This run uses the ASAP7 PDK with modified .lib files. The gates' delay, capacitance and power values were changed, so the results differ from those of the original ASAP7. The other PDK files (.lef, .gds, wire RC) are unchanged.

**src/rtl/dsm_sample_sequencer_if.sv**
```systemverilog
// Sample handshake between the modulator datapath (master) and the
// delta-sigma sample sequencer (slave).
interface dsm_sample_sequencer_if;
    logic [7:0] SampleIn;
    logic       SampleValid;
    logic       SampleReady;

    modport master (output SampleIn, output SampleValid, input SampleReady);
    modport slave  (input SampleIn, input SampleValid, output SampleReady);
endinterface

```
**src/rtl/dsm_sample_sequencer.sv**
```systemverilog
// Sample sequencer feeding the transmit delta-sigma modulator: FIFO-buffered samples held OSR clocks each.
// Optional ramp in/out of the idle level is enabled by defining DSM_SEQ_RAMP_EN.
module dsm_sample_sequencer #(
    parameter int unsigned OSR        = 64,
    parameter int unsigned FIFO_DEPTH = 4,
    parameter logic [7:0]  IDLE_LEVEL = 8'h80
) (
    input  logic                         Clk,
    input  logic                         Reset_n,
    input  logic                         Enable_i,
    dsm_sample_sequencer_if.slave        smp,
    output logic [7:0]                   DsmIn_o,
    output logic                         SampleTick_o,
    output logic                         Underrun_o,
    output logic                         Active_o
);

    localparam int unsigned CNT_W = $clog2(OSR);
    localparam int unsigned PTR_W = $clog2(FIFO_DEPTH);
    localparam logic [CNT_W-1:0] CNT_LAST  = CNT_W'(OSR - 1);
    localparam logic [PTR_W:0]   FILL_FULL = (PTR_W + 1)'(FIFO_DEPTH);

    typedef enum logic [1:0] {
        ST_IDLE,
        ST_RUN,
        ST_RAMP_UP,
        ST_RAMP_DOWN
    } state_e;

    state_e           state_q, state_d;
    logic [7:0]       mem_q [FIFO_DEPTH];
    logic [PTR_W-1:0] wr_ptr_q, rd_ptr_q;
    logic [PTR_W:0]   fill_q, fill_d;
    logic [CNT_W-1:0] cnt_q, cnt_d;
    logic [7:0]       dsm_q, dsm_d;
    logic             tick_q, underrun_q;
    logic             push, pop, underrun;
    logic             full, empty, boundary;
    logic [7:0]       head;
`ifdef DSM_SEQ_RAMP_EN
    logic [7:0]       target_q, target_d;

    function automatic logic [7:0] step_toward(input logic [7:0] cur, input logic [7:0] tgt);
        if (cur < tgt)      return cur + 8'd1;
        else if (cur > tgt) return cur - 8'd1;
        else                return cur;
    endfunction
`endif

    // Pop decisions use the registered fill level, so a fresh push is never popped in its own cycle.
    assign full     = (fill_q == FILL_FULL);
    assign empty    = (fill_q == '0);
    assign head     = mem_q[rd_ptr_q];
    assign boundary = (cnt_q == CNT_LAST);
    assign push     = smp.SampleValid && !full;

    assign smp.SampleReady = !full;
    assign DsmIn_o         = dsm_q;
    assign SampleTick_o    = tick_q;
    assign Underrun_o      = underrun_q;
    assign Active_o        = (state_q != ST_IDLE);

    // State register.
    always_ff @(posedge Clk or negedge Reset_n) begin
        if (!Reset_n) state_q <= ST_IDLE;
        else          state_q <= state_d;
    end

    // Next-state logic; also decides pop and underrun events.
    always_comb begin
        // NOTE: every combinational output gets a default first so no path leaves it unassigned (no latch).
        state_d  = state_q;
        pop      = 1'b0;
        underrun = 1'b0;
        case (state_q)
            ST_IDLE: begin
                if (Enable_i && !empty) begin
                    pop = 1'b1;
`ifdef DSM_SEQ_RAMP_EN
                    state_d = (step_toward(IDLE_LEVEL, head) == head) ? ST_RUN : ST_RAMP_UP;
`else
                    state_d = ST_RUN;
`endif
                end
            end
            ST_RUN: begin
                if (boundary) begin
                    if (!Enable_i) begin
`ifdef DSM_SEQ_RAMP_EN
                        state_d = (step_toward(dsm_q, IDLE_LEVEL) == IDLE_LEVEL) ? ST_IDLE : ST_RAMP_DOWN;
`else
                        state_d = ST_IDLE;
`endif
                    end else if (!empty) begin
                        pop = 1'b1;
                    end else begin
                        underrun = 1'b1;
                    end
                end
            end
`ifdef DSM_SEQ_RAMP_EN
            ST_RAMP_UP: begin
                if (step_toward(dsm_q, target_q) == target_q) state_d = ST_RUN;
            end
            ST_RAMP_DOWN: begin
                // Enable is deliberately ignored until the ramp reaches idle.
                if (step_toward(dsm_q, IDLE_LEVEL) == IDLE_LEVEL) state_d = ST_IDLE;
            end
`endif
            default: state_d = ST_IDLE;
        endcase
    end

    // Output/datapath next-state: modulator code, period counter, ramp target.
    always_comb begin
        dsm_d = dsm_q;
        cnt_d = cnt_q;
`ifdef DSM_SEQ_RAMP_EN
        target_d = target_q;
`endif
        case (state_q)
            ST_IDLE: begin
                cnt_d = '0;
                dsm_d = IDLE_LEVEL;
                if (pop) begin
`ifdef DSM_SEQ_RAMP_EN
                    target_d = head;
                    dsm_d    = step_toward(IDLE_LEVEL, head);
`else
                    dsm_d = head;
`endif
                end
            end
            ST_RUN: begin
                cnt_d = boundary ? '0 : cnt_q + CNT_W'(1);
                if (boundary) begin
                    if (!Enable_i) begin
`ifdef DSM_SEQ_RAMP_EN
                        dsm_d = step_toward(dsm_q, IDLE_LEVEL);
`else
                        dsm_d = IDLE_LEVEL;
`endif
                    end else if (pop) begin
                        dsm_d = head;
                    end else begin
                        dsm_d = IDLE_LEVEL;
                    end
                end
            end
`ifdef DSM_SEQ_RAMP_EN
            ST_RAMP_UP: begin
                cnt_d = '0;
                dsm_d = step_toward(dsm_q, target_q);
            end
            ST_RAMP_DOWN: begin
                cnt_d = '0;
                dsm_d = step_toward(dsm_q, IDLE_LEVEL);
            end
`endif
            default: begin
                cnt_d = '0;
                dsm_d = IDLE_LEVEL;
            end
        endcase
    end

    always_comb begin
        fill_d = fill_q;
        case ({push, pop})
            2'b10:   fill_d = fill_q + (PTR_W + 1)'(1);
            2'b01:   fill_d = fill_q - (PTR_W + 1)'(1);
            default: fill_d = fill_q;
        endcase
    end

    always_ff @(posedge Clk or negedge Reset_n) begin
        // NOTE: sequential state uses non-blocking assignments so every register samples pre-edge values.
        if (!Reset_n) begin
            wr_ptr_q   <= '0;
            rd_ptr_q   <= '0;
            fill_q     <= '0;
            cnt_q      <= '0;
            dsm_q      <= IDLE_LEVEL;
            tick_q     <= 1'b0;
            underrun_q <= 1'b0;
`ifdef DSM_SEQ_RAMP_EN
            target_q   <= IDLE_LEVEL;
`endif
        end else begin
            if (push) wr_ptr_q <= wr_ptr_q + PTR_W'(1);
            if (pop)  rd_ptr_q <= rd_ptr_q + PTR_W'(1);
            fill_q     <= fill_d;
            cnt_q      <= cnt_d;
            dsm_q      <= dsm_d;
            tick_q     <= pop;
            underrun_q <= underrun;
`ifdef DSM_SEQ_RAMP_EN
            target_q   <= target_d;
`endif
        end
    end

    // NOTE: the sample storage is not reset; the fill level and pointers alone define which entries are valid.
    always_ff @(posedge Clk) begin
        if (push) mem_q[wr_ptr_q] <= smp.SampleIn;
    end

endmodule
```
**src/flat_wrapper.sv**
```systemverilog
// flat-port wrapper written by rule: the top's interface ports become plain ports
module dsm_sample_sequencer_flat 
#(
    parameter int unsigned OSR        = 64,
    parameter int unsigned FIFO_DEPTH = 4,
    parameter logic [7:0]  IDLE_LEVEL = 8'h80
)
  (Clk, Reset_n, Enable_i, DsmIn_o, SampleTick_o, Underrun_o, Active_o, smp_SampleIn, smp_SampleValid, smp_SampleReady);
  dsm_sample_sequencer_if smp_i ();
  input  logic Clk;
  input  logic Reset_n;
  input  logic Enable_i;
  output logic [7:0] DsmIn_o;
  output logic SampleTick_o;
  output logic Underrun_o;
  output logic Active_o;
  input wire logic [$bits(smp_i.SampleIn)-1:0] smp_SampleIn;
  input wire logic [$bits(smp_i.SampleValid)-1:0] smp_SampleValid;
  output wire logic [$bits(smp_i.SampleReady)-1:0] smp_SampleReady;
  assign smp_i.SampleIn = smp_SampleIn;
  assign smp_i.SampleValid = smp_SampleValid;
  assign smp_SampleReady = smp_i.SampleReady;
  dsm_sample_sequencer #(.OSR(OSR), .FIFO_DEPTH(FIFO_DEPTH), .IDLE_LEVEL(IDLE_LEVEL)) u_core (.Clk(Clk), .Reset_n(Reset_n), .Enable_i(Enable_i), .smp(smp_i), .DsmIn_o(DsmIn_o), .SampleTick_o(SampleTick_o), .Underrun_o(Underrun_o), .Active_o(Active_o));
endmodule
```
**config.mk**
```make
export PLATFORM = asap7
export DESIGN_NAME = dsm_sample_sequencer_flat
export DESIGN_NICKNAME = d
export VERILOG_FILES = /design/src/rtl/dsm_sample_sequencer_if.sv /design/src/rtl/dsm_sample_sequencer.sv /design/src/flat_wrapper.sv
export SDC_FILE = /design/constraint.sdc
export NUM_CORES = 1
export LEC_CHECK = 0
export BC_NLDM_LIB_FILES = /design/modified/asap7sc7p5t_AO_RVT_FF_nldm_211120.lib /design/modified/asap7sc7p5t_INVBUF_RVT_FF_nldm_220122.lib /design/modified/asap7sc7p5t_OA_RVT_FF_nldm_211120.lib /design/modified/asap7sc7p5t_SIMPLE_RVT_FF_nldm_211120.lib /design/modified/asap7sc7p5t_SEQ_RVT_FF_nldm_220123.lib
export BUFFER_PORTS_ARGS = -buffer_cell BUFx3_ASAP7_75t_R
export CORE_MARGIN = 2
export CORE_UTILIZATION = 30
export CORNER = BC
export DETAILED_ROUTE_END_ITERATION = 8
export PLACE_DENSITY = 0.59
export SYNTH_ARGS = -nofsm -noshare
export SYNTH_HDL_FRONTEND = slang
export SYNTH_SLANG_ARGS = --single-unit
export TNS_END_PERCENT = 100
```
**constraint.sdc**
```tcl
# times in ps, capacitances in fF
create_clock -name Clk -period 391 [get_ports Clk]
set_clock_uncertainty 5 [all_clocks]
set_input_delay 117.3 -clock Clk [delete_from_list [all_inputs] [get_ports Clk]]
set_output_delay 117.3 -clock Clk [all_outputs]
set_load 3 [all_outputs]
```
**asap7_excerpts/config.mk**
```make
# From asap7/config.mk (excerpt)
# The design's config.mk overrides what is set with ?=.
export DONT_USE_CELLS          = *x1p*_ASAP7* *xp*_ASAP7*
export DONT_USE_CELLS          += SDF* ICG*
export IO_PLACER_H             ?= M4
export IO_PLACER_V             ?= M5
export MIN_ROUTING_LAYER       ?= M2
export MIN_CLK_ROUTING_LAYER   ?= M4
export MAX_ROUTING_LAYER       ?= M7
```
**asap7_excerpts/tech.lef**
```lef
# From asap7/lef/asap7_tech_1x_201209.lef (excerpt)
LAYER M1
  TYPE ROUTING ;
  DIRECTION VERTICAL ;
  PITCH 0.036 ;
  WIDTH 0.018 ;
END M1
LAYER M2
  TYPE ROUTING ;
  DIRECTION HORIZONTAL ;
  WIDTH 0.018 ;
  PITCH 0.045 0.036 ;
END M2
LAYER M3
  TYPE ROUTING ;
  DIRECTION VERTICAL ;
  PITCH 0.036 ;
  WIDTH 0.018 ;
END M3
LAYER M4
  TYPE ROUTING ;
  DIRECTION HORIZONTAL ;
  PITCH 0.048 ;
  WIDTH 0.024 ;
END M4
LAYER M5
  TYPE ROUTING ;
  DIRECTION VERTICAL ;
  PITCH 0.048 ;
  WIDTH 0.024 ;
END M5
LAYER M6
  TYPE ROUTING ;
  DIRECTION HORIZONTAL ;
  PITCH 0.064 ;
  WIDTH 0.032 ;
END M6
LAYER M7
  TYPE ROUTING ;
  DIRECTION VERTICAL ;
  PITCH 0.064 ;
  WIDTH 0.032 ;
  TYPE ROUTING ;
  DIRECTION VERTICAL ;
END M7
# From asap7/lef/asap7sc7p5t_28_R_1x_220121a.lef (excerpt)
SITE asap7sc7p5t
  CLASS CORE ;
  SIZE 0.054 BY 0.270 ;
END asap7sc7p5t
```
**asap7_excerpts/setRC.tcl**
```tcl
# From asap7/setRC.tcl (excerpt)
# Resistance in kohm and capacitance in fF, per um of wire. Final timing uses extracted values instead.
set_layer_rc -layer M2 -resistance 4.62311E-02 -capacitance 1.84542E-01
set_layer_rc -layer M3 -resistance 3.63251E-02 -capacitance 1.53955E-01
set_layer_rc -layer M4 -resistance 2.03083E-02 -capacitance 1.89434E-01
set_layer_rc -layer M5 -resistance 1.93005E-02 -capacitance 1.71593E-01
set_layer_rc -layer M6 -resistance 1.18619E-02 -capacitance 1.76146E-01
set_layer_rc -layer M7 -resistance 1.25311E-02 -capacitance 1.47030E-01
set_wire_rc -signal -resistance 3.23151E-02 -capacitance 1.73323E-01
set_wire_rc -clock -resistance 5.13971E-02 -capacitance 1.44549E-01
```
**asap7_excerpts/modified/cells.lib**
```liberty
/* Modified .lib (not the original ASAP7 values) */
/* An excerpt, not the whole library; the values are the modified ones that the flow read. Cells:
   for some kinds of gate, the type with the most instances after synthesis of the first run. It
   also covers part of the worst setup path after layout of the first run. Delay tables are given
   for some arcs of that path, cut to the rows and columns near its slews and loads. The other
   tables are samples, cut to their first index points. All files have the units and conditions of
   the first. Everything else is left out. */
/* /design/modified/asap7sc7p5t_AO_RVT_FF_nldm_211120.lib (modified) */
library (asap7sc7p5t_AO_RVT_FF_nldm_211120) {
  delay_model : table_lookup;
  capacitive_load_unit (1,ff);
  leakage_power_unit : "1pW";
  time_unit : "1ps";
  voltage_unit : "1V";
  nom_voltage : 0.77;
  lu_table_template (delay_template_7x7_x1) {
    variable_1 : input_net_transition;
    variable_2 : total_output_net_capacitance;
  }
  power_lut_template (power_template_7x7_x1) {
    variable_1 : input_transition_time;
    variable_2 : total_output_net_capacitance;
  }
  cell (AO21x1_ASAP7_75t_R) {
    area : 0.08748;
    leakage_power () {
      value : 45.1083;
    }
    pin (Y) {
      direction : output;
      function : "(A1 * A2) + (B)";
      timing () {
        related_pin : "A1";
        timing_sense : positive_unate;
        timing_type : combinational;
        cell_rise (delay_template_7x7_x1) {
          index_1 ("5, 10");
          index_2 ("0.72, 1.44");
          values ( \
            "11.8133, 13.9926", \
            "12.6544, 14.8373" \
          );
        }
      }
      internal_power () {
        related_pin : "B";
        when : "(!A1 * !A2)";
        rise_power (power_template_7x7_x1) {
          index_1 ("5, 10, 20");
          index_2 ("0.72, 1.44");
          values ( \
            "0.134528, 0.140857", \
            "0.128069, 0.133276", \
            "0.124286, 0.129007" \
          );
        }
      }
    }
    pin (A1) {
      direction : input;
      capacitance : 0.595208;
      rise_capacitance : 0.595208;
      fall_capacitance : 0.587133;
    }
    pin (A2) {
      direction : input;
      capacitance : 0.608806;
      rise_capacitance : 0.608806;
      fall_capacitance : 0.608641;
    }
    pin (B) {
      direction : input;
      capacitance : 0.609084;
      rise_capacitance : 0.601745;
      fall_capacitance : 0.609084;
    }
  }
}
/* /design/modified/asap7sc7p5t_INVBUF_RVT_FF_nldm_220122.lib (modified) */
library (asap7sc7p5t_INVBUF_RVT_FF_nldm_211120) {
  lu_table_template (delay_template_7x7_x1) {
    variable_1 : input_net_transition;
    variable_2 : total_output_net_capacitance;
  }
  cell (BUFx3_ASAP7_75t_R) {
    area : 0.08748;
    pin (Y) {
      direction : output;
      function : "A";
      timing () {
        related_pin : "A";
        timing_sense : positive_unate;
        timing_type : combinational;
        cell_rise (delay_template_7x7_x1) {
          index_1 ("5, 10");
          index_2 ("2.88, 5.76, 11.52");
          values ( \
            "13.6688, 16.6536, 22.1277", \
            "15.2209, 18.1943, 23.6606" \
          );
        }
      }
    }
    pin (A) {
      direction : input;
      capacitance : 0.624162;
      rise_capacitance : 0.624029;
      fall_capacitance : 0.624162;
    }
  }
  cell (BUFx6f_ASAP7_75t_R) {
    area : 0.1458;
    leakage_power () {
      value : 219.181;
    }
    pin (Y) {
      direction : output;
      function : "A";
    }
    pin (A) {
      direction : input;
      capacitance : 1.19984;
      rise_capacitance : 1.19984;
      fall_capacitance : 1.19666;
    }
  }
  cell (INVx1_ASAP7_75t_R) {
    area : 0.04374;
    leakage_power () {
      value : 16.6343;
    }
    pin (Y) {
      direction : output;
      function : "!A";
      timing () {
        related_pin : "A";
        timing_sense : negative_unate;
        timing_type : combinational;
        cell_rise (delay_template_7x7_x1) {
          index_1 ("5, 10, 20");
          index_2 ("0.72, 1.44, 2.88");
          values ( \
            "5.61139, 7.74504, 11.9231", \
            "7.20825, 9.56193, 13.7211", \
            "9.46811, 12.5945, 17.521" \
          );
        }
      }
    }
    pin (A) {
      direction : input;
      capacitance : 0.765762;
      rise_capacitance : 0.765719;
      fall_capacitance : 0.765762;
    }
  }
}
/* /design/modified/asap7sc7p5t_OA_RVT_FF_nldm_211120.lib (modified) */
library (asap7sc7p5t_OA_RVT_FF_nldm_211120) {
  lu_table_template (delay_template_7x7_x1) {
    variable_1 : input_net_transition;
    variable_2 : total_output_net_capacitance;
  }
  cell (OA21x2_ASAP7_75t_R) {
    area : 0.10206;
    leakage_power () {
      value : 60.3804;
    }
    pin (Y) {
      direction : output;
      function : "(A1 * B) + (A2 * B)";
      timing () {
        related_pin : "A1";
        timing_sense : positive_unate;
        timing_type : combinational;
        cell_rise (delay_template_7x7_x1) {
          index_1 ("5, 10");
          index_2 ("1.44, 2.88");
          values ( \
            "14.3599, 16.6833", \
            "15.7017, 18.0256" \
          );
        }
      }
    }
    pin (A1) {
      direction : input;
      capacitance : 0.674009;
      rise_capacitance : 0.665031;
      fall_capacitance : 0.674009;
    }
    pin (A2) {
      direction : input;
      capacitance : 0.706854;
      rise_capacitance : 0.706854;
      fall_capacitance : 0.706779;
    }
    pin (B) {
      direction : input;
      capacitance : 0.69359;
      rise_capacitance : 0.69359;
      fall_capacitance : 0.685885;
    }
  }
}
/* /design/modified/asap7sc7p5t_SIMPLE_RVT_FF_nldm_211120.lib (modified) */
library (asap7sc7p5t_SIMPLE_RVT_FF_nldm_250407) {
  lu_table_template (delay_template_7x7) {
    variable_1 : input_net_transition;
    variable_2 : total_output_net_capacitance;
  }
  power_lut_template (power_template_7x7) {
    variable_1 : input_transition_time;
    variable_2 : total_output_net_capacitance;
  }
  cell (AND2x2_ASAP7_75t_R) {
    area : 0.08748;
    cell_leakage_power : 43.867;
    leakage_power () {
      value : 43.867;
    }
    pin (Y) {
      direction : output;
      function : "(A * B)";
      timing () {
        related_pin : "A";
        timing_sense : positive_unate;
        timing_type : combinational;
        cell_rise (delay_template_7x7) {
          index_1 ("5, 10, 20");
          index_2 ("1.44, 2.88, 5.76");
          values ( \
            "11.1414, 13.0492, 16.3401", \
            "11.8851, 13.791, 17.0776", \
            "13.2123, 15.1283, 18.4246" \
          );
        }
      }
    }
    pin (A) {
      direction : input;
      capacitance : 0.554216;
      rise_capacitance : 0.554216;
      fall_capacitance : 0.543151;
    }
    pin (B) {
      direction : input;
      capacitance : 0.565471;
      rise_capacitance : 0.564616;
      fall_capacitance : 0.565471;
    }
  }
  cell (NAND2x1_ASAP7_75t_R) {
    area : 0.08748;
    cell_leakage_power : 62.7996;
    leakage_power () {
      value : 62.7996;
    }
    pin (Y) {
      direction : output;
      function : "(!A) + (!B)";
      internal_power () {
        related_pin : "B";
        rise_power (power_template_7x7) {
          index_1 ("5, 10");
          index_2 ("0.72, 1.44, 2.88");
          values ( \
            "0.341869, 0.373774, 0.402966", \
            "0.311805, 0.339486, 0.371682" \
          );
        }
      }
    }
    pin (A) {
      direction : input;
      capacitance : 1.3703;
      rise_capacitance : 1.3703;
      fall_capacitance : 1.32754;
    }
    pin (B) {
      direction : input;
      capacitance : 1.3723;
      rise_capacitance : 1.37025;
      fall_capacitance : 1.3723;
    }
  }
  cell (NAND2x2_ASAP7_75t_R) {
    area : 0.1458;
    pin (Y) {
      direction : output;
      function : "(!A) + (!B)";
      timing () {
        related_pin : "A";
        timing_sense : negative_unate;
        timing_type : combinational;
        cell_rise (delay_template_7x7) {
          index_1 ("20, 40");
          index_2 ("2.88, 5.76");
          values ( \
            "8.79294, 11.2601", \
            "11.7013, 14.9186" \
          );
        }
      }
    }
    pin (A) {
      direction : input;
      capacitance : 2.66584;
      rise_capacitance : 2.66584;
      fall_capacitance : 2.58596;
    }
    pin (B) {
      direction : input;
      capacitance : 2.82164;
      rise_capacitance : 2.8168;
      fall_capacitance : 2.82164;
    }
  }
  cell (NOR2x1_ASAP7_75t_R) {
    area : 0.08748;
    cell_leakage_power : 35.7809;
    leakage_power () {
      value : 35.7809;
    }
    pin (Y) {
      direction : output;
      function : "(!A * !B)";
      timing () {
        related_pin : "A";
        timing_sense : negative_unate;
        timing_type : combinational;
        cell_rise (delay_template_7x7) {
          index_1 ("5, 10");
          index_2 ("0.72, 1.44, 2.88");
          values ( \
            "5.07968, 6.49394, 9.26006", \
            "5.9921, 7.4515, 10.2315" \
          );
        }
      }
    }
    pin (A) {
      direction : input;
      capacitance : 1.29643;
      rise_capacitance : 1.25277;
      fall_capacitance : 1.29643;
    }
    pin (B) {
      direction : input;
      capacitance : 1.31399;
      rise_capacitance : 1.31399;
      fall_capacitance : 1.31165;
    }
  }
  cell (OR2x2_ASAP7_75t_R) {
    area : 0.08748;
    cell_leakage_power : 59.8074;
    leakage_power () {
      value : 59.8074;
    }
    pin (Y) {
      direction : output;
      function : "(A) + (B)";
      timing () {
        related_pin : "B";
        timing_sense : positive_unate;
        timing_type : combinational;
        cell_rise (delay_template_7x7) {
          index_1 ("5, 10, 20");
          index_2 ("1.44, 2.88");
          values ( \
            "14.6051, 17.1432", \
            "16.2464, 18.7797", \
            "19.2448, 21.7752" \
          );
        }
      }
    }
    pin (A) {
      direction : input;
      capacitance : 0.631531;
      rise_capacitance : 0.617662;
      fall_capacitance : 0.631531;
    }
    pin (B) {
      direction : input;
      capacitance : 0.629246;
      rise_capacitance : 0.629246;
      fall_capacitance : 0.628618;
    }
  }
  cell (TIEHIx1_ASAP7_75t_R) {
    area : 0.04374;
    cell_leakage_power : 0.527556;
    leakage_power () {
      value : 0.527556;
    }
    pin (H) {
      direction : output;
      function : "1";
    }
  }
  cell (XNOR2x2_ASAP7_75t_R) {
    area : 0.16038;
    cell_leakage_power : 158.996;
    leakage_power () {
      value : 158.996;
    }
    pin (Y) {
      direction : output;
      function : "(A * B) + (!A * !B)";
      timing () {
        related_pin : "A";
        timing_sense : non_unate;
        timing_type : combinational;
        cell_rise (delay_template_7x7) {
          index_1 ("5, 10, 20");
          index_2 ("1.44, 2.88, 5.76");
          values ( \
            "12.2338, 13.5716, 15.9734", \
            "12.9155, 14.2565, 16.6558", \
            "14.1086, 15.4479, 17.8534" \
          );
        }
      }
    }
    pin (A) {
      direction : input;
      capacitance : 0.930726;
      rise_capacitance : 0.925214;
      fall_capacitance : 0.930726;
    }
    pin (B) {
      direction : input;
      capacitance : 0.872332;
      rise_capacitance : 0.872332;
      fall_capacitance : 0.789667;
    }
  }
}
/* /design/modified/asap7sc7p5t_SEQ_RVT_FF_nldm_220123.lib (modified) */
library (asap7sc7p5t_SEQ_RVT_FF_nldm_220123) {
  lu_table_template (delay_template_7x7) {
    variable_1 : input_net_transition;
    variable_2 : total_output_net_capacitance;
  }
  power_lut_template (passive_power_template_7x1) {
    variable_1 : input_transition_time;
  }
  cell (DFFASRHQNx1_ASAP7_75t_R) {
    area : 0.37908;
    pin (QN) {
      direction : output;
      function : "IQN";
      timing () {
        related_pin : "CLK";
        timing_sense : non_unate;
        timing_type : rising_edge;
        cell_fall (delay_template_7x7) {
          index_1 ("20, 40, 80");
          index_2 ("5.76, 11.52");
          values ( \
            "43.7256, 54.909", \
            "46.7103, 57.9005", \
            "50.6756, 61.8778" \
          );
        }
      }
    }
    pin (CLK) {
      direction : input;
      capacitance : 0.649066;
      rise_capacitance : 0.649066;
      fall_capacitance : 0.648816;
    }
    pin (D) {
      direction : input;
      capacitance : 0.804223;
      rise_capacitance : 0.804223;
      fall_capacitance : 0.800459;
    }
    pin (RESETN) {
      direction : input;
      capacitance : 1.03575;
      rise_capacitance : 1.03575;
      fall_capacitance : 1.03239;
    }
    pin (SETN) {
      direction : input;
      capacitance : 1.50215;
      rise_capacitance : 1.49912;
      fall_capacitance : 1.50215;
    }
    ff (IQN,IQNN) {
      clear : "!SETN";
      clocked_on : "CLK";
      next_state : "!D";
      preset : "!RESETN";
    }
  }
  cell (DFFHQNx1_ASAP7_75t_R) {
    area : 0.2916;
    leakage_power () {
      value : 152.205;
    }
    pin (QN) {
      direction : output;
      function : "IQN";
    }
    pin (CLK) {
      direction : input;
      capacitance : 0.673393;
      rise_capacitance : 0.667509;
      fall_capacitance : 0.673393;
      internal_power () {
        when : "(!D * !QN)";
        fall_power (passive_power_template_7x1) {
          index_1 ("5, 10");
          values ( \
            "0.598549, 0.593718" \
          );
        }
      }
    }
    pin (D) {
      direction : input;
      capacitance : 0.801542;
      rise_capacitance : 0.801542;
      fall_capacitance : 0.79884;
    }
    ff (IQN,IQNN) {
      clocked_on : "CLK";
      next_state : "!D";
    }
  }
}
```
The following results are with the modified .lib, not the original.
# Cells and area after synthesis of the first run, for the excerpt's cell types
# cell_type n area_um2
set synth_cells_by_type {}
lappend synth_cells_by_type {DFFHQNx1 32 9.331}
lappend synth_cells_by_type {AO21x1 27 2.362}
lappend synth_cells_by_type {NAND2x1 25 2.187}
lappend synth_cells_by_type {DFFASRHQNx1 24 9.098}
lappend synth_cells_by_type {INVx1 24 1.050}
lappend synth_cells_by_type {NOR2x1 20 1.750}
lappend synth_cells_by_type {OA21x2 18 1.837}
lappend synth_cells_by_type {OR2x2 10 0.875}
lappend synth_cells_by_type {AND2x2 8 0.700}
lappend synth_cells_by_type {BUFx6f 7 1.021}
lappend synth_cells_by_type {XNOR2x2 6 0.962}
lappend synth_cells_by_type {NAND2x2 1 0.146}
lappend synth_cells_by_type {BUFx3 1 0.087}
lappend synth_cells_by_type {TIEHIx1 1 0.044}
lappend synth_cells_by_type {{other types (16)} 56 6.474}
lappend synth_cells_by_type {total 260 37.923}

# Worst setup path after layout of the first run, arc by arc
# Extracted parasitics: loads include the wires, and delays are computed at the effective capacitance, not at the whole load.
dict set report layout_launch {
  path_type {reg-to-output}
  launch_clk_at_ps 47.0
}
# cell_type pins edges input_wire_delay_ps input_slew_ps load_cap_fF cell_delay_ps out_arrival_ps
set layout_path_arcs {}
lappend layout_path_arcs {DFFASRHQNx1 {CLK to QN} {rise to fall} 0.0 27.9 6.47 45.9 92.9}
lappend layout_path_arcs {NAND2x2 {A to Y} {fall to rise} 1.0 33.0 4.35 12.0 105.9}
lappend layout_path_arcs {OR2x2 {B to Y} {rise to rise} 0.6 14.5 0.75 16.4 122.9}
lappend layout_path_arcs {BUFx3 {A to Y} {rise to rise} 0.1 7.0 3.17 14.4 137.4}
dict set report layout_capture {
  t_arrival_ps 137.7
  required_ps 268.7
  setup_slack_ps 131.0
}

The following results are with the modified .lib, not the original.
==> results.rst, run 1 <==
.. list-table::
   :header-rows: 1

   * - Metric
     - Value
   * - Run status
     - finished, final reports clean
   * - Worst path top cell family by delay
     - flip-flops
   * - List of most frequent post-synthesis cells
     - 32 x DFFHQNx1_ASAP7_75t_R, 27 x AO21x1_ASAP7_75t_R, 25 x NAND2x1_ASAP7_75t_R
   * - # setup viols final
     - 0
   * - Average via count per standard cell
     - approximately 5.8
   * - Number of top-level pins
     - 24
   * - Share of synthesized registers carrying an async set or reset
     - between 40% and 50%
   * - Hold-fix buffers, CTS
     - 0
   * - Number of buffers inserted by post-CTS setup repair
     - 0
   * - Clock tree root driver cell
     - BUFx4_ASAP7_75t_R
   * - Critical path launch point
     - u_core.fill_q[0]$_DFFE_PN0P_
   * - Utilization after layout
     - between 30% and 40%
   * - Routed len/inst
     - roughly 1.7 µm
   * - Startpoint Class
     - flip-flop
   * - Measured slew at the worst slew-check pin
     - between 100 and 150 ps
   * - Path type of the worst setup path
     - reg -> out
   * - Ranking of synthesized cells by area
     - DFFHQNx1_ASAP7_75t_R 25%, DFFASRHQNx1_ASAP7_75t_R 24%, AO21x1_ASAP7_75t_R 6.2%
   * - Top FF cell, synth
     - DFFHQNx1_ASAP7_75t_R
   * - Clk pin slew, worst setup/hold paths
     - 29 ps
   * - Yosys warning count
     - 1
   * - DR vias
     - about 2.2k
   * - Final worst path period share
     - approximately two thirds
   * - Post-layout net count
     - approximately 300
   * - Endpoint class of the critical path
     - output port
   * - Critical path, cell by cell
     - NAND2x2, OR2x2, BUFx3
   * - Routed Wire Length
     - between 600 and 700 µm
   * - Via count of the first global-routing pass
     - about 2k
   * - Horizontal extent of the die
     - between 15 and 20 µm
   * - Accumulated negative setup slack
     - 0 ps
   * - VDD IR-drop max
     - between 7 and 8 mV
   * - Fraction of synthesized cell area taken by the top area cell type
     - 24.6%
   * - Chip Height
     - 15.2 µm
   * - Final max-slew violation count
     - 0
   * - Ant. Diodes
     - 0
   * - Mean instance size in the synthesized netlist
     - about 0.15 µm²
   * - IO Port Bufs
     - 23
   * - Power density cells
     - around 26000 mW/mm²
   * - Part of the Yosys area used for sequential elements
     - 48.6%
   * - Worst min-delay path category
     - reg -> reg
   * - Most used standard cell by instance count after synthesis
     - DFFHQNx1_ASAP7_75t_R
   * - Period minus WS final
     - ~260 ps
   * - Endpoints failing hold
     - 0
   * - Cell with the biggest individual delay on the critical path
     - DFFASRHQNx1_ASAP7_75t_R
   * - Ratio of cells with drive above 1 in the final layout
     - about 32%
   * - Overflow left after global routing
     - 0
   * - Seq cells post-synth
     - 56
   * - Critical path peak fanout
     - 6
   * - Level count of the clock H-tree
     - 2
   * - Total routing usage reported by global routing
     - under 10%
   * - Critical Path RT
     - between 200 and 300 ps
   * - Arrival time reported for the critical path endpoint
     - roughly 140 ps
   * - Die Footprint
     - 232 µm²
   * - Last weighted congestion value of the routability-driven placer
     - around 0.51
   * - Number of buffers and inverters on the critical path
     - 1
   * - Area delta synth->final
     - 12.0%
   * - Number of DRC violations after detailed routing
     - 0
   * - Worst reg2reg startpoint
     - u_core.rd_ptr_q[0]$_DFFE_PN0P_
   * - Critical path's largest stage delay
     - 46 ps
   * - Clock tree from TritonCTS
     - done
   * - Post-Synthesis Cells
     - between 200 and 300
   * - Number of optimization iterations in the first detailed-route pass
     - 2
   * - Number of max-capacitance violations reported
     - 0
   * - Max Root-Sink Buffers
     - 2
   * - Num Clock Sinks
     - 56
   * - Fill cell count
     - about 620
   * - Count of non-filler cells in the finished layout
     - 380
   * - Min-delay src
     - u_core.DsmIn_o[7]$_DFFE_PN1P_
   * - Static leakage
     - between 15 and 20 nW
   * - Maximum clock frequency
     - ~3800 MHz
   * - Slew headroom
     - between 50% and 60%
   * - Number of distinct library cells after synthesis
     - 30
   * - RSZ-0062 raised after global routing
     - false
   * - Row count
     - just over 40
   * - Global-route wire length before repair
     - about 1.0 mm
   * - Post-detail-place hpwl
     - roughly 450 µm
   * - Number of instances resized during post-cts repair
     - 0
   * - Initial core utilization
     - 30.6%
   * - Inserted Clock Buffers
     - 5
   * - Total core area
     - 124 µm²
   * - DP Cell Count
     - ~370
   * - Initial detailed-routing violation count
     - 43
   * - Post-detailed-route count of antenna-violating nets
     - 0
   * - Cell taking the most area after synthesis
     - DFFHQNx1_ASAP7_75t_R
   * - Pin count of the biggest net entering global routing
     - 27
   * - Combined area of all synthesized cells
     - around 38 µm²
   * - Clk Latency, worst-skew pair
     - 48 ps
-- per-stage QoR --
step	hold slack, ps	cell area (µm²)	power, mW	setup slack [ps]
after floorplan	24.1	38.9	0.904	169
after global placement	25.6	41.4	0.939	126
after detailed placement	25.4	41.4	0.941	126
after CTS	25.9	42.5	1.10	131
after global routing	26.8	42.5	1.14	126
final	25.8	42.5	1.10	131
-- flip-flops by register name (all words and copies together) (netlist names) --
signal,count
u_core.DsmIn_o,8
u_core.rd_ptr_q,2
u_core.wr_ptr_q,2
u_core.mem_q,32
u_core.Underrun_o,1
u_core.SampleTick_o,1
u_core.state_q,1
u_core.fill_q,3
u_core.cnt_q,6
-- layout by cell type (no fill, tap or decap), types with 5 or more instances in the layout --
| cell | netlist | routed |
|---|---|---|
| XNOR2x2_ASAP7_75t_R | 6 | 6 |
| DFFHQNx1_ASAP7_75t_R | 32 | 32 |
| AO22x2_ASAP7_75t_R | 7 | 7 |
| DFFASRHQNx1_ASAP7_75t_R | 24 | 24 |
| INVx1_ASAP7_75t_R | 24 | 24 |
| TIEHIx1_ASAP7_75t_R | 1 | 24 |
| BUFx3_ASAP7_75t_R | 1 | 23 |
| NOR2x1_ASAP7_75t_R | 20 | 20 |
| AND3x1_ASAP7_75t_R | 5 | 5 |
| OR2x2_ASAP7_75t_R | 10 | 10 |
| OA211x2_ASAP7_75t_R | 9 | 9 |
| OA21x2_ASAP7_75t_R | 18 | 18 |
| NAND2x1_ASAP7_75t_R | 25 | 25 |
| BUFx4_ASAP7_75t_R | 0 | 5 |
| AO21x1_ASAP7_75t_R | 27 | 27 |
| AND2x2_ASAP7_75t_R | 8 | 8 |
| OAI21x1_ASAP7_75t_R | 11 | 11 |
-- area by class of cell --
cell class                      count  area (µm²)  share of cell area, %
Sequential cell                    56        18.4                   43.4
Inverter                           26        1.17                   2.75
Tap cell                           82        2.39                   5.63
Timing Repair Buffer               23        2.01                   4.74
Clock inverter                      2       0.160                  0.378
Tie cell                           24        1.05                   2.47
Multi-Input combinational cell    161        16.3                   38.4
Clock buffer                        6       0.948                   2.23
-- power by group --
part | leakage [nW] | internal [mW] | switching, mW
sequential | 7.61 | 0.315 | 0.121
clock | 0.761 | 0.0789 | 0.0873
combinational | 9.69 | 0.288 | 0.207
-- final timing paths --
path | depth (start not counted) | slack, ps | to
worst max-delay path | 3 | 131 | smp_SampleReady
min in group asynchronous | 1 | 74 | u_core.DsmIn_o[6]$_DFFE_PN0P_
worst min-delay path | 1 | 26 | u_core.DsmIn_o[7]$_DFFE_PN1P_
max in group asynchronous | 1 | 281 | u_core.DsmIn_o[7]$_DFFE_PN1P_
worst min register to register | 1 | 26 | u_core.DsmIn_o[7]$_DFFE_PN1P_
worst max register to register | 5 | 174 | u_core.DsmIn_o[7]$_DFFE_PN1P_
-- kinds of logic after synthesis --
kind of cell | share of synthesized area [%]
XOR/XNOR | 3.81
other | 0.115
flip-flops | 48.6
buffers and inverters | 8.27
AND/OR/NAND/NOR | 18.7
AO/OA/AOI/OAI | 20.5
-- per-layer routing --
| layer | vias to the layer above | wire length (µm) | global-route usage [%] |
|---|---|---|---|
| M1 | 898 | - | - |
| M2 | 1216 | 305 | 8.48 |
| M3 | 82 | 276 | 6.06 |
| M4 | 16 | 39 | 1.26 |
| M5 | 0 | 14 | 0.812 |
| M6 | 0 | 0 | 0 |
| M7 | - | 0 | 0 |
(Power assumes the default switching activity.)
==> run 2: changes to the inputs <==
--- a/config.mk
+++ b/config.mk
@@ -11,7 +11,7 @@
 export CORE_UTILIZATION = 30
 export CORNER = BC
 export DETAILED_ROUTE_END_ITERATION = 8
-export PLACE_DENSITY = 0.59
+export PLACE_DENSITY = 0.6
 export SYNTH_ARGS = -nofsm -noshare
 export SYNTH_HDL_FRONTEND = slang
 export SYNTH_SLANG_ARGS = --single-unit
==> constraint.sdc (replaced) <==
# times in ps, capacitances in fF
create_clock -name Clk -period 230 [get_ports Clk]
set_clock_uncertainty 5 [all_clocks]
set_input_delay 69 -clock Clk [delete_from_list [all_inputs] [get_ports Clk]]
set_output_delay 69 -clock Clk [all_outputs]
set_load 3 [all_outputs]
The following results are with the modified .lib, not the original.
==> results.rst, run 2 (same netlist as run 1, synthesis figures left out) <==
.. list-table::
   :header-rows: 1

   * - Metric
     - Value
   * - Number of DRC violations after detailed routing
     - 0 (unchanged)
   * - Critical path peak fanout
     - 6 (unchanged)
   * - # setup viols final
     - 0 (unchanged)
   * - Number of max-capacitance violations reported
     - 0 (unchanged)
   * - Ant. Diodes
     - 0 (unchanged)
   * - Routed len/inst
     - 1.65 µm (was 1.67 µm)
   * - Slew headroom
     - 72.0% (was 57.2%)
   * - Run status
     - finished, final reports clean (unchanged)
   * - Clock tree from TritonCTS
     - done (unchanged)
   * - Inserted Clock Buffers
     - 5 (unchanged)
   * - Last weighted congestion value of the routability-driven placer
     - 0.525 (was 0.511)
   * - Post-detailed-route count of antenna-violating nets
     - 0 (unchanged)
   * - Cell with the biggest individual delay on the critical path
     - DFFASRHQNx1_ASAP7_75t_R (unchanged)
   * - Fill cell count
     - 587 (was 617)
   * - Chip Height
     - 15.2 µm (unchanged)
   * - Hold-fix buffers, CTS
     - 0 (unchanged)
   * - Endpoint class of the critical path
     - output port (unchanged)
   * - Accumulated negative setup slack
     - 0 ps (unchanged)
   * - Critical Path RT
     - 156 ps (was 269 ps)
   * - Post-layout net count
     - 314 (was 309)
   * - Pin count of the biggest net entering global routing
     - 25 (was 27)
   * - Final worst path period share
     - 92.1%
   * - Number of instances resized during post-cts repair
     - 0 (unchanged)
   * - Worst min-delay path category
     - reg -> reg (unchanged)
   * - Power density cells
     - 42600 mW/mm² (was 25800 mW/mm²)
   * - Total routed wire length on the M2 layer
     - 288 µm (was 305 µm)
   * - Number of top-level pins
     - 24 (unchanged)
   * - Via count of the first global-routing pass
     - 2128 (was 2007)
   * - VDD IR-drop max
     - 12.3 mV (was 7.03 mV)
   * - Max Root-Sink Buffers
     - 2 (unchanged)
   * - Number of optimization iterations in the first detailed-route pass
     - 2 (unchanged)
   * - Length of routed M4 wiring
     - 41 µm (was 39 µm)
   * - Global-route wire length before repair
     - 1.05 mm (was 1.02 mm)
   * - M3 WL post-DR
     - 290 µm (was 276 µm)
   * - Clk Latency, worst-skew pair
     - 48 ps (about the same)
   * - Uppermost layer routed
     - M5 (unchanged)
   * - Total core area
     - 124 µm² (unchanged)
   * - Num Clock Sinks
     - 56 (unchanged)
   * - Endpoints failing hold
     - 0 (unchanged)
   * - DR vias
     - 2252 (was 2212)
   * - Number of buffers inserted by post-CTS setup repair
     - 0 (unchanged)
   * - Clk pin slew, worst setup/hold paths
     - 27 ps (was 29 ps)
   * - Average via count per standard cell
     - 5.85 (was 5.82)
   * - RSZ-0062 raised after global routing
     - false (unchanged)
   * - Initial detailed-routing violation count
     - 53 (was 43)
   * - Critical path's largest stage delay
     - 46 ps (about the same)
   * - Routed Wire Length
     - 636 µm (was 635 µm)
   * - Die Footprint
     - 232 µm² (unchanged)
   * - Area delta synth->final
     - 12.4% (was 12.0%)
   * - Most common library cell in the layout ignoring fill and taps
     - DFFHQNx1_ASAP7_75t_R (unchanged)
   * - Final max-slew violation count
     - 0 (unchanged)
   * - Level count of the clock H-tree
     - 2 (unchanged)
   * - Clock tree root driver cell
     - BUFx4_ASAP7_75t_R (unchanged)
   * - Total routing usage reported by global routing
     - 3.49% (was 3.39%)
   * - Horizontal extent of the die
     - 15.2 µm (unchanged)
   * - Path type of the worst setup path
     - reg -> out (unchanged)
   * - IO Port Bufs
     - 23 (unchanged)
   * - Static leakage
     - 18.2 nW (was 18.1 nW)
   * - Period minus WS final
     - 212 ps
   * - Measured slew at the worst slew-check pin
     - 89.6 ps (was 137 ps)
   * - Row count
     - 41 (unchanged)
   * - Critical path, cell by cell
     - NAND2x2, OR2x2, BUFx3 (unchanged)
   * - Register bank with the most flops
     - u_core.mem_q (unchanged)
   * - Initial core utilization
     - 30.6% (unchanged)
   * - Ratio of cells with drive above 1 in the final layout
     - 33.3% (was 32.2%)
   * - Maximum clock frequency
     - 4720 MHz
   * - Arrival time reported for the critical path endpoint
     - 138 ps (about the same)
   * - Post-detail-place hpwl
     - 468 µm (was 450 µm)
   * - Overflow left after global routing
     - 0 (unchanged)
   * - Number of flip-flops under the largest register name
     - 32 (unchanged)
   * - Worst hold-check slack
     - 26.2 ps (was 25.8 ps)
   * - Startpoint Class
     - flip-flop (unchanged)
   * - Top library cells by usage in the layout, fill and taps aside
     - 32 x DFFHQNx1_ASAP7_75t_R, 27 x AO21x1_ASAP7_75t_R, 27 x BUFx3_ASAP7_75t_R (was 32 x DFFHQNx1_ASAP7_75t_R, 27 x AO21x1_ASAP7_75t_R, 25 x NAND2x1_ASAP7_75t_R)
[run 2: through the flow]
step	power, mW	util [%]	worst slack, ps	cell area, µm²	cells
3_3_place_gp	1.61	33.8	32.5	41.9	377
4_1_cts	1.83	34.5	17.9	42.6	385
2_1_floorplan	1.54	-	56.0	38.9	283
6_report	1.82	34.5	18.2	42.6	385
3_5_place_dp	1.62	33.8	30.8	41.9	377
5_1_grt	1.89	34.5	13.9	42.6	385
[run 2: final timing paths]
path / start / end / slack [ps] / cells past startpoint
max: u_core.fill_q[0]$_DFFE_PN0P_ / smp_SampleReady / 18 / 3
min: u_core.DsmIn_o[7]$_DFFE_PN1P_ / u_core.DsmIn_o[7]$_DFFE_PN1P_ / 26 / 1
max reg2reg: u_core.cnt_q[0]$_DFF_PN0_ / u_core.fill_q[2]$_DFFE_PN0P_ / 56 / 5
min reg2reg: u_core.DsmIn_o[7]$_DFFE_PN1P_ / u_core.DsmIn_o[7]$_DFFE_PN1P_ / 26 / 1
max in group asynchronous: Reset_n / u_core.DsmIn_o[7]$_DFFE_PN1P_ / 162 / 1
min in group asynchronous: Reset_n / u_core.cnt_q[0]$_DFF_PN0_ / 28 / 1
[run 2: per-layer routing]
layer  up-vias  GRT usage [%]
M3          75           6.70
M5           0          0.918
M2        1254           8.07
M6           0              0
M1         908              -
M7           -              0
M4          15           1.38
[run 2: cell type report]
class / instances / area [µm²] / share of cell area (%)
sequential: 56 / 18.4 / 43.2
multi-input combinational: 161 / 16.3 / 38.3
timing repair buffer: 28 / 2.51 / 5.88
tap: 82 / 2.39 / 5.61
inverter: 26 / 1.17 / 2.74
tie: 24 / 1.05 / 2.46
clock buffer: 7 / 0.700 / 1.64
clock inverter: 1 / 0.0729 / 0.171
[run 2: critical path, delay by kind of cell (launching register included)]
family                 cells  cell delay, ps
and+or+nand+nor            2              28
DFF                        1              46
buffers and inverters      1              14
[run 2: power breakdown]
group	internal (mW)	total [mW]	switching, mW
sequential	0.536	0.711	0.176
combinational	0.500	0.886	0.386
clock	0.0823	0.220	0.138
total	1.12	1.82	0.699
